**src/rtl/alu_pkg.sv**
```systemverilog
// Shared types and helpers for the pipelined add/subtract unit.
//   op_e        : operation select (add / subtract)
//   limb_width  : bits resolved per pipeline stage, ceil((size+1)/stages)
//   sat_max/min : SIZE-bit signed range limits, returned as 64-bit two's complement
package alu_pkg;

  typedef enum logic {
    OP_ADD = 1'b0,
    OP_SUB = 1'b1
  } op_e;

  function automatic int unsigned limb_width(int unsigned size, int unsigned stages);
    return (size + stages) / stages;
  endfunction

  function automatic logic [63:0] sat_max(int unsigned size);
    return (64'd1 << (size - 1)) - 64'd1;
  endfunction

  function automatic logic [63:0] sat_min(int unsigned size);
    return ~sat_max(size);
  endfunction

endpackage

```
**src/rtl/addsub_limb_stage.sv**
```systemverilog
// One registered limb of the ripple-carry pipeline.
// Adds limb LimbIdx of the (pre-inverted) operands with the incoming carry, writes it into
// the partial result, and registers carry, operands, partial result, tag and valid.
// Ports:
//   clk_i, rst_ni        clock, asynchronous active-low reset
//   en_i                 global advance enable (0 = hold every register)
//   valid_i/valid_o      stage occupancy
//   carry_i/carry_o      carry into / out of this limb
//   a_i, b_i / a_o, b_o  padded operands, skewed forward unchanged
//   sum_i / sum_o        partial result; lower limbs already resolved
//   tag_i / tag_o        opaque user tag
module addsub_limb_stage #(
  parameter int unsigned Width   = 10,
  parameter int unsigned LimbW   = 5,
  parameter int unsigned LimbIdx = 0,
  parameter int unsigned TagW    = 4
) (
  input  logic             clk_i,
  input  logic             rst_ni,
  input  logic             en_i,
  input  logic             valid_i,
  input  logic             carry_i,
  input  logic [Width-1:0] a_i,
  input  logic [Width-1:0] b_i,
  input  logic [Width-1:0] sum_i,
  input  logic [TagW-1:0]  tag_i,
  output logic             valid_o,
  output logic             carry_o,
  output logic [Width-1:0] a_o,
  output logic [Width-1:0] b_o,
  output logic [Width-1:0] sum_o,
  output logic [TagW-1:0]  tag_o
);

  localparam int unsigned Lo = LimbIdx * LimbW;

  logic             valid_q, valid_d;
  logic             carry_q, carry_d;
  logic [Width-1:0] a_q, a_d;
  logic [Width-1:0] b_q, b_d;
  logic [Width-1:0] sum_q, sum_d;
  logic [TagW-1:0]  tag_q, tag_d;
  logic [LimbW:0]   limb_sum;

  // This limb of sum_i has not been resolved yet and is always overwritten here.
  logic unused_limb;
  assign unused_limb = ^sum_i[Lo +: LimbW];

  always_comb begin
    limb_sum = {1'b0, a_i[Lo +: LimbW]} + {1'b0, b_i[Lo +: LimbW]} + {{LimbW{1'b0}}, carry_i};
    valid_d  = valid_q;
    carry_d  = carry_q;
    a_d      = a_q;
    b_d      = b_q;
    sum_d    = sum_q;
    tag_d    = tag_q;
    if (en_i) begin
      valid_d              = valid_i;
      carry_d              = limb_sum[LimbW];
      a_d                  = a_i;
      b_d                  = b_i;
      sum_d                = sum_i;
      sum_d[Lo +: LimbW]   = limb_sum[LimbW-1:0];
      tag_d                = tag_i;
    end
  end

  always_ff @(posedge clk_i or negedge rst_ni) begin
    if (!rst_ni) begin
      valid_q <= 1'b0;
      carry_q <= 1'b0;
      a_q     <= '0;
      b_q     <= '0;
      sum_q   <= '0;
      tag_q   <= '0;
    end else begin
      valid_q <= valid_d;
      carry_q <= carry_d;
      a_q     <= a_d;
      b_q     <= b_d;
      sum_q   <= sum_d;
      tag_q   <= tag_d;
    end
  end

  assign valid_o = valid_q;
  assign carry_o = carry_q;
  assign a_o     = a_q;
  assign b_o     = b_q;
  assign sum_o   = sum_q;
  assign tag_o   = tag_q;

endmodule

```
**src/rtl/pipelined_addsub.sv**
```systemverilog
// Signed add/subtract unit, ripple-carry pipelined over STAGES limbs with valid/ready flow.
// Result is SIZE+1 bits (exact); overflow flags a result outside the SIZE-bit signed range.
// Optional: define ADDSUB_SATURATE_EN to clamp overflowing results to the SIZE-bit range.
// Ports:
//   clk, rst_n            clock, asynchronous active-low reset
//   in_valid/in_ready     input handshake; in_ready = !out_valid | out_ready
//   op_sub                0: a+b, 1: a-b
//   a, b, in_tag          signed operands and pass-through tag
//   out_valid/out_ready   output handshake
//   result, overflow      sign-extended result and SIZE-bit overflow flag
//   out_tag               tag of the operation in result
module pipelined_addsub
  import alu_pkg::*;
#(
  parameter int unsigned SIZE   = 8,
  parameter int unsigned STAGES = 2,
  parameter int unsigned TAG_W  = 4
) (
  input  logic             clk,
  input  logic             rst_n,
  input  logic             in_valid,
  output logic             in_ready,
  input  logic             op_sub,
  input  logic [SIZE-1:0]  a,
  input  logic [SIZE-1:0]  b,
  input  logic [TAG_W-1:0] in_tag,
  output logic             out_valid,
  input  logic             out_ready,
  output logic [SIZE:0]    result,
  output logic             overflow,
  output logic [TAG_W-1:0] out_tag
);

  localparam int unsigned ResW  = SIZE + 1;
  localparam int unsigned LimbW = limb_width(SIZE, STAGES);
  // Operands are sign-extended past ResW so every limb has full width; the low ResW bits
  // of the padded sum equal the exact result.
  localparam int unsigned PadW  = LimbW * STAGES;

  op_e             op;
  logic            advance;
  logic [PadW-1:0] b_ext;

  logic             valid_c [STAGES+1];
  logic             carry_c [STAGES+1];
  logic [PadW-1:0]  a_c     [STAGES+1];
  logic [PadW-1:0]  b_c     [STAGES+1];
  logic [PadW-1:0]  sum_c   [STAGES+1];
  logic [TAG_W-1:0] tag_c   [STAGES+1];

  logic [ResW-1:0] sum_fin;

  // Stall is global: nothing moves while the output is held.
  assign advance  = !out_valid || out_ready;
  assign in_ready = advance;

  assign op         = op_e'(op_sub);
  assign b_ext      = {{(PadW - SIZE){b[SIZE-1]}}, b};
  assign valid_c[0] = in_valid;
  assign carry_c[0] = (op == OP_SUB);
  assign a_c[0]     = {{(PadW - SIZE){a[SIZE-1]}}, a};
  assign b_c[0]     = (op == OP_SUB) ? ~b_ext : b_ext;
  assign sum_c[0]   = '0;
  assign tag_c[0]   = in_tag;

  for (genvar k = 0; k < STAGES; k++) begin : g_stage
    addsub_limb_stage #(
      .Width  (PadW),
      .LimbW  (LimbW),
      .LimbIdx(k),
      .TagW   (TAG_W)
    ) u_stage (
      .clk_i  (clk),
      .rst_ni (rst_n),
      .en_i   (advance),
      .valid_i(valid_c[k]),
      .carry_i(carry_c[k]),
      .a_i    (a_c[k]),
      .b_i    (b_c[k]),
      .sum_i  (sum_c[k]),
      .tag_i  (tag_c[k]),
      .valid_o(valid_c[k+1]),
      .carry_o(carry_c[k+1]),
      .a_o    (a_c[k+1]),
      .b_o    (b_c[k+1]),
      .sum_o  (sum_c[k+1]),
      .tag_o  (tag_c[k+1])
    );
  end

  // Final carry and skewed operands have no consumer past the last stage.
  logic unused_tail;
  assign unused_tail = ^{carry_c[STAGES], a_c[STAGES], b_c[STAGES]};

  if (PadW > ResW) begin : g_pad
    logic unused_pad;
    assign unused_pad = ^sum_c[STAGES][PadW-1:ResW];
  end

`ifdef ADDSUB_SATURATE_EN
  localparam logic [63:0] SatMax = sat_max(SIZE);
  localparam logic [63:0] SatMin = sat_min(SIZE);
`endif

  always_comb begin
    sum_fin  = sum_c[STAGES][ResW-1:0];
    overflow = sum_fin[SIZE] ^ sum_fin[SIZE-1];
`ifdef ADDSUB_SATURATE_EN
    if (overflow) begin
      result = sum_fin[SIZE] ? SatMin[ResW-1:0] : SatMax[ResW-1:0];
    end else begin
      result = sum_fin;
    end
`else
    result = sum_fin;
`endif
  end

  assign out_valid = valid_c[STAGES];
  assign out_tag   = tag_c[STAGES];

endmodule

```
**config.mk**
```make
export PLATFORM = asap7
export DESIGN_NAME = pipelined_addsub
export DESIGN_NICKNAME = d
export VERILOG_FILES = /design/src/rtl/alu_pkg.sv /design/src/rtl/addsub_limb_stage.sv /design/src/rtl/pipelined_addsub.sv
export SDC_FILE = /design/constraint.sdc
export NUM_CORES = 1
export LEC_CHECK = 0
export BUFFER_PORTS_ARGS = -buffer_cell BUFx2_ASAP7_75t_R
export CORE_MARGIN = 1
export CORE_UTILIZATION = 51
export CORNER = BC
export CTS_CLUSTER_DIAMETER = 40
export CTS_CLUSTER_SIZE = 24
export DETAILED_ROUTE_END_ITERATION = 10
export GPL_ROUTABILITY_DRIVEN = 0
export MAX_ROUTING_LAYER = M5
export PLACE_DENSITY = 0.81
export SLEW_MARGIN = 20
export SYNTH_ARGS = -nofsm -noshare
export SYNTH_HDL_FRONTEND = slang
export SYNTH_SLANG_ARGS = --single-unit
```
**constraint.sdc**
```tcl
# times in ps, capacitances in fF
create_clock -name clk -period 410 [get_ports clk]
set_input_delay 61.5 -clock clk [delete_from_list [all_inputs] [get_ports clk]]
set_output_delay 61.5 -clock clk [all_outputs]
set_load 5 [all_outputs]
```
# After elaboration in Yosys (flattened, before gate mapping)
# Index checks and enable logic that the tools add are counted.
# totals
regBits,42
elab_cells,18
in_bits,25
# classes
n_addsub,4
n_reduce_logical,2
mux,1
bitwise_logic,2
# op_table
operator,count
two-way mux 9 bit,1
NOT 9 bit,1
adder 5 x 5 -> 6 bit,1
adder 6 x 1 -> 6 bit,1
adder 4 x 1 -> 4 bit,1
adder 4 bit,1
logical NOT 1 bit,1
logical OR 1 bit,1
XOR 1 bit,1

# Longest topological paths before layout
# Gate-level depths: netlist of run 1.
# depth
depth_word,4
depth_mapped,8
ltp_nobuf,8

# Cells and area by module
# Synthesis of run 1 repeated with hierarchy kept, for this count alone.
# unflattened
hier_cells,373
area_unflattened_um2,52.721
# by_module_without_submodules
module,instances,area_each_um2,seq_area_each_um2,cells_per_inst
addsub_limb_stage (g_stage[0].u_stage),1,25.369,13.647,180
addsub_limb_stage (g_stage[1].u_stage),1,25.355,13.647,180
pipelined_addsub,1,1.997,0.000,13

# Least setup slack after synthesis of run 1
# OpenSTA, ideal clock, no wires.
# synth_path
path_kind,input port to flip-flop
startpoint,input port op_sub
endpoint,register g_stage[0].u_stage.sum_q[4]
arrival_time_ps,206.8
t_required_ps,395.3
setup_slack_ps,188.5
cell_stages,8
n_path_buf,1
setup_time_ps,14.7
path_cell_list,BUFx6f XOR2x2 FAx1 NAND2x1 MAJx2 OA21x2 XNOR2x1 OA21x2
# synth_via
elab_chain_len,3
# synth_rtl
element,line_no,text
"start, declared",pipelined_addsub.sv:23,"input logic op_sub,"
two-way mux 9 bit,pipelined_addsub.sv:62,assign b_c[0] = (op == OP_SUB) ? ~b_ext : b_ext;
adder 5 x 5 -> 6 bit,addsub_limb_stage.sv:50,"limb_sum = {1'b0, a_i[Lo +: LimbW]} + {1'b0, b_i[Lo +: LimbW]} + {{LimbW{1'b0}}, carry_i};"
adder 6 x 1 -> 6 bit (*),addsub_limb_stage.sv:50,
"end signal, assigned",addsub_limb_stage.sv:81,sum_q <= sum_d;
"end, declared",addsub_limb_stage.sv:41,"logic [Width-1:0] sum_q, sum_d;"
# Every way passes the cells marked *; elsewhere a longest branch is shown, timed or not.
# A chain may end at the register's enable or synchronous reset.

# Worst setup path in the final report of run 1
# layout_path
startpoint,register g_stage[1].u_stage.valid_q
endpoint,output port in_ready
# layout_via
elab_chain_len,2
# layout_rtl
element,line_no,text
"start, declared",addsub_limb_stage.sv:37,"logic valid_q, valid_d;"
"start signal, assigned",addsub_limb_stage.sv:77,valid_q <= valid_d;
logical NOT 1 bit,pipelined_addsub.sv:54,assign advance = !out_valid || out_ready;
logical OR 1 bit,pipelined_addsub.sv:54,
"end, declared",pipelined_addsub.sv:22,"output logic in_ready,"
# No other way between the ends.

==> results.json, run 1 <==
{
  "ctsHtreeMaxLevel": 2,
  "multi_input_area_sq_um": 11.0,
  "portBuffers": 40,
  "outcome": "finished, final reports clean",
  "finalSetupViolCount": 0,
  "rr_startpoint": "g_stage[1].u_stage.valid_o$_DFFE_PN0P_",
  "clockBufferDepth": 2,
  "ys_warn_count": 1,
  "synth_cell_types": 23,
  "synthTopCellsByCount": "31 x DFFASRHQNx1, 22 x INVx1, 20 x AO21x1",
  "worstMarginPinSlew_ps": 106,
  "setup.worst_path.class": "flop to output port",
  "cp-start-kind": "flop",
  "reg2reg_slack_ps": 204,
  "vias": 1530,
  "cp.required_ps": 349,
  "vdd_drop_max_v": 0.00235,
  "die_x_microns": 8.92,
  "gr-total-overflow": 0,
  "dr.pass1.iters": 2,
  "vias_per_cell": 5.37,
  "arrival_ps": 163,
  "worstHoldPathType": "input pin to flop",
  "reg2regPathDepth": 5,
  "synth_area_sq_um": 24.4,
  "insertion_delay_ps": 37,
  "cp_cell_sequence": "NOR2x1 > INVx2 > BUFx2",
  "yosysTopAreaCell": "DFFASRHQNx1",
  "synth_compound_area_frac": 0.183,
  "yosys_register_bits": 31,
  "dp.final_hpwl_microns": 288,
  "dp_slack_ps": 168,
  "power.leakage_nw": 14.3,
  "syn_to_final_growth_pct": 25.0,
  "cp.depth": 3,
  "nFillCells": 274,
  "synth-adder-area-share": 0.0389,
  "synthCells": 162,
  "fin_nets": 263,
  "synth-simple-area-share": 0.129,
  "grt_max_degree": 49,
  "skew_ps": 3.17,
  "ioPinCount": 41,
  "cp_max_fo": 9,
  "setup_tns_ps": 0,
  "hold_viol_final": 0,
  "cp_slowest_stage_delay_ps": 47,
  "slew_violations": 0,
  "drive_above_1_share": 0.379,
  "grt_setup_unrepaired": "no",
  "hold_buffers": 0,
  "dp_cells": 277,
  "clk_pin_slew_worst_paths_ps": 22,
  "synth_comb_area_leader": "compound AO/OA/AOI/OAI gates",
  "power.density_nw_per_um2": 13400,
  "ant_nets": 0,
  "num_antenna_cells": 0,
  "ys_top_cells_by_area": "DFFASRHQNx1 48%, AO21x1 7.2%, XOR2x2 5.9%, OA21x2 5.9%, NAND2x1 5.4%",
  "fin_crit_ps": 224,
  "synthArstFlopShare": 1.00,
  "core_area_sq_um": 46.3,
  "synth_ff_type": "DFFASRHQNx1",
  "max_slew_margin": 0.669,
  "setup_ws_ps": 186,
  "cp.buffers_inverters": 2,
  "pwr-share-clk": 0.207,
  "grt_pass1_wl_microns": 640,
  "placementRows": 25,
  "instances_no_fill": 285,
  "yosysMostFrequentCell": "DFFASRHQNx1",
  "drc_errors": 0,
  "synth_seq_area_share": 0.482,
  "power.internal_w": 0.000261,
  "swShare": 0.361,
  "netSwitchingPower_w": 0.000147,
  "pwr-share-seq": 0.379,
  "synthXorXnorAreaFrac": 0.100,
  "post_cts.repair.setup_buffers": 0,
  "endpoint": "in_ready",
  "pwr-share-comb": 0.414,
  "cts_sinks": 31,
  "cts-root-buf": "BUFx2",
  "cts_made_buffers": 5,
  "cts_resized": 0,
  "crit_path_end_kind": "output port",
  "totalWireLength_microns": 368,
  "cap_violations": 0,
  "avgSynthCellArea_sq_um": 0.151,
  "die_h_microns": 8.92,
  "wl_per_cell_microns": 1.29,
  "drt_iter0_markers": 27,
  "r2r-end": "g_stage[0].u_stage.b_o[5]$_DFFE_PN0P_",
  "cp_top_family": "buffers and inverters",
  "die_area_sq_um": 79.5,
  "seqCellArea_sq_um": 11.8,
  "initial_core_util": 0.527,
  "track_usage": 0.0831,
  "period_share": 0.547,
  "startpoint": "g_stage[1].u_stage.valid_o$_DFFE_PN0P_",
  "grt_pass1_vias": 1470,
  "synth_top_area_share": 0.482,
  "fmax_mhz": 4460,
  "cts_tree": "done",
  "slowest_stage": "DFFASRHQNx1"
}
how the worst min path moves through the flow:
| stage | to | slack (ps) | depth (start not counted) | startpoint |
|---|---|---|---|---|
| finish | g_stage[0].u_stage.a_o[5]$_DFFE_PN0P_ | 34 | 2 | a[5] |
| global route | g_stage[0].u_stage.a_o[6]$_DFFE_PN0P_ | 32 | 2 | a[6] |
| CTS | g_stage[0].u_stage.a_o[5]$_DFFE_PN0P_ | 33 | 2 | a[5] |
| detailed placement | g_stage[1].u_stage.valid_o$_DFFE_PN0P_ | 39 | 1 | g_stage[0].u_stage.valid_o$_DFFE_PN0P_ |
| global placement | g_stage[1].u_stage.valid_o$_DFFE_PN0P_ | 39 | 1 | g_stage[0].u_stage.valid_o$_DFFE_PN0P_ |
| floorplan | g_stage[1].u_stage.valid_o$_DFFE_PN0P_ | 37 | 1 | g_stage[0].u_stage.valid_o$_DFFE_PN0P_ |
metrics by stage:
stage          total power, W  cell area (sq um)  hold slack [ps]   util
6_report             0.000408               30.5             34.1  0.659
5_1_grt              0.000421               30.5             31.9  0.659
4_1_cts              0.000411               30.5             32.6  0.659
3_5_place_dp         0.000328               29.7             38.8  0.641
3_3_place_gp         0.000325               29.7             38.5  0.641
2_1_floorplan        0.000289               25.7             37.5      -
cell type report:
type / count / area share
Clock buffer: 7 / 0.0253
Tie cell: 31 / 0.0445
Inverter: 24 / 0.0354
Timing Repair Buffer: 41 / 0.0985
Tap cell: 50 / 0.0478
Multi-Input combinational cell: 100 / 0.361
Sequential cell: 31 / 0.385
Clock inverter: 1 / 0.00239
power groups by stage:
| stage | clock network, W | logic [W] | registers, W |
|---|---|---|---|
| after CTS | 0.0000857 | 0.000170 | 0.000155 |
| after detailed placement | 0 | 0.000170 | 0.000158 |
| after floorplan | 0 | 0.000133 | 0.000156 |
| after global routing | 0.0000884 | 0.000177 | 0.000156 |
| after global placement | 0 | 0.000168 | 0.000157 |
| final | 0.0000843 | 0.000169 | 0.000155 |
cell families (layout without fill, tap and decap cells):
family                   Yosys count  count (layout)
buffers and inverters             30              73
other                              1              31
AND/OR/NAND/NOR                   36              36
XOR/XNOR                          15              15
adder cells (fa/ha/maj)            5               5
flip-flops                        31              31
AO/OA/AOI/OAI                     44              44
layout by cell type (no fill, tap or decap), drive strengths merged:
master,synthesis,routed
AOI21,3,3
MAJ,1,1
OA211,1,1
OA22,2,2
AO32,2,2
INV,24,25
XNOR2,5,5
AND2,7,7
NAND2,15,15
OA21,14,14
NOR2,14,14
OA33,1,1
DFFASRHQN,31,31
FA,4,4
OAI22,1,1
TIEHI,1,31
XOR2,10,10
AO21,20,20
BUF,6,48
flip-flops by register name (all words and copies together), names as in the netlist:
| name | count |
|---|---|
| g_stage.u_stage.b_o | 3 |
| g_stage.u_stage.a_o | 3 |
| g_stage.u_stage.sum_o | 14 |
| g_stage.u_stage.carry_o | 1 |
| g_stage.u_stage.tag_o | 8 |
| g_stage.u_stage.valid_o | 2 |
layer usage:
layer / GRT usage / routed length (microns)
M2: 0.137 / 137
M3: 0.119 / 176
M4: 0.0226 / 29
M5: 0.0363 / 25
M6: - / 0
M7: - / 0
Power figures use the tool's default switching activity.
==> run 2, diff against run 1 <==
- clock period: 410 -> 214 ps (I/O delays scaled with it)
==> results.json, run 2 (synthesis gave the netlist of run 1 again) <==
{
  "vias": 1551,
  "mostFrequentLayoutCells": "45 x BUFx2, 31 x DFFASRHQNx1, 31 x TIEHIx1, 22 x INVx1, 20 x AO21x1",
  "num_antenna_cells": 0,
  "worstHoldPathType": "input pin to async pin",
  "m4_wirelength_microns": 32,
  "routed.top_layer": "M5",
  "setup.worst_path.class": "flop to output port",
  "clockBufferDepth": 2,
  "power.leakage_nw": 14.6,
  "gr-total-overflow": 0,
  "wl_per_cell_microns": 1.26,
  "track_usage": 0.0830,
  "insertion_delay_ps": 37,
  "rr_startpoint": "g_stage[0].u_stage.b_o[5]$_DFFE_PN0P_",
  "post_cts.repair.setup_buffers": 0,
  "die_h_microns": 8.92,
  "grt_setup_unrepaired": "no",
  "dp.final_hpwl_microns": 287,
  "drt_iter0_markers": 16,
  "core_area_sq_um": 46.3,
  "ant_nets": 0,
  "ioPinCount": 41,
  "m2_length_microns": 135,
  "die_area_sq_um": 79.5,
  "cts_tree": "done",
  "die_x_microns": 8.92,
  "cts-root-buf": "BUFx2",
  "reg2regPathDepth": 6,
  "setup_tns_ps": 0,
  "drive_above_1_share": 0.387,
  "placementRows": 25,
  "cts_made_buffers": 5,
  "dp_slack_ps": 12.8,
  "period_share": 0.905,
  "cts_resized": 0,
  "fin_nets": 266,
  "skew_ps": 2.93,
  "cp_max_fo": 20,
  "final_common_cell": "BUFx2",
  "ctsHtreeMaxLevel": 2,
  "max_slew_margin": 0.678,
  "drc_errors": 0,
  "cp-start-kind": "flop",
  "grt_pass1_vias": 1531,
  "vdd_drop_max_v": 0.00501,
  "portBuffers": 40,
  "power.density_nw_per_um2": 25500,
  "finalSetupViolCount": 0,
  "finalPower_w": 0.000785,
  "nFillCells": 266,
  "fmax_mhz": 5160,
  "largest_reg_flops": 14,
  "setup_ws_ps": 20.3,
  "hold_buffers": 0,
  "clk_pin_slew_worst_paths_ps": 22,
  "cp.required_ps": 182,
  "cap_violations": 0,
  "hold_viol_final": 0,
  "crit_path_end_kind": "output port",
  "wl_m3_microns": 172,
  "initial_core_util": 0.527,
  "vias_per_cell": 5.39,
  "syn_to_final_growth_pct": 26.4,
  "startpoint": "g_stage[1].u_stage.valid_o$_DFFE_PN0P_",
  "arrival_ps": 162,
  "cts_sinks": 31,
  "worstMarginPinSlew_ps": 103,
  "dr.pass1.iters": 2,
  "outcome": "finished, final reports clean",
  "grt_max_degree": 32,
  "slew_violations": 0,
  "totalWireLength_microns": 364,
  "fin_crit_ps": 194,
  "grt_pass1_wl_microns": 647
}
-- run 2: layout make-up --
cell class,instances,area (sq um),share of cell area
well taps,50,1.46,0.0473
multi-input cells,100,11.0,0.357
clock inverters,1,0.0729,0.00237
clock buffers,7,0.773,0.0251
repair buffers,44,3.32,0.108
tie cells,31,1.36,0.0440
inverters,24,1.08,0.0350
flip-flops and latches,31,11.8,0.381
-- run 2: path summary, 6_finish.rpt --
kind / end / slack (ps)
min: g_stage[0].u_stage.tag_o[1]$_DFFE_PN0P_ / 4
min reg2reg: g_stage[1].u_stage.valid_o$_DFFE_PN0P_ / 38
min in group clk: g_stage[0].u_stage.a_o[5]$_DFFE_PN0P_ / 5
max in group asynchronous: g_stage[0].u_stage.carry_o$_DFFE_PN0P_ / 183
max reg2reg: g_stage[1].u_stage.sum_o[7]$_DFFE_PN0P_ / 22
max: in_ready / 20
-- run 2: metrics by stage --
stage / instances / util / area (sq um) / hold slack [ps]
after floorplan: 192 / - / 25.7 / 15.2
after global placement: 280 / 0.648 / 30.0 / 38.0
after detailed placement: 280 / 0.648 / 30.0 / 38.4
after CTS: 288 / 0.666 / 30.8 / 4.01
after global routing: 288 / 0.666 / 30.8 / 2.45
final: 288 / 0.666 / 30.8 / 4.26
-- run 2: routing by layer --
layer / vias to the layer above / track usage
M7: - / -
M6: 0 / -
M5: 0 / 0.0319
M4: 31 / 0.0268
M3: 90 / 0.121
M2: 815 / 0.135
M1: 615 / -
-- run 2: power by group --
group          total, W  internal (W)  switching, W
clock          0.000163     0.0000861     0.0000769
combinational  0.000326      0.000150      0.000176
sequential     0.000296      0.000265     0.0000307
-- run 2: worst max-delay path, cell delays in order, from the launching register on --
cell and delay, ps:
DFFASRHQNx1 47, NOR2x1 16, INVx2 30, BUFx2 29
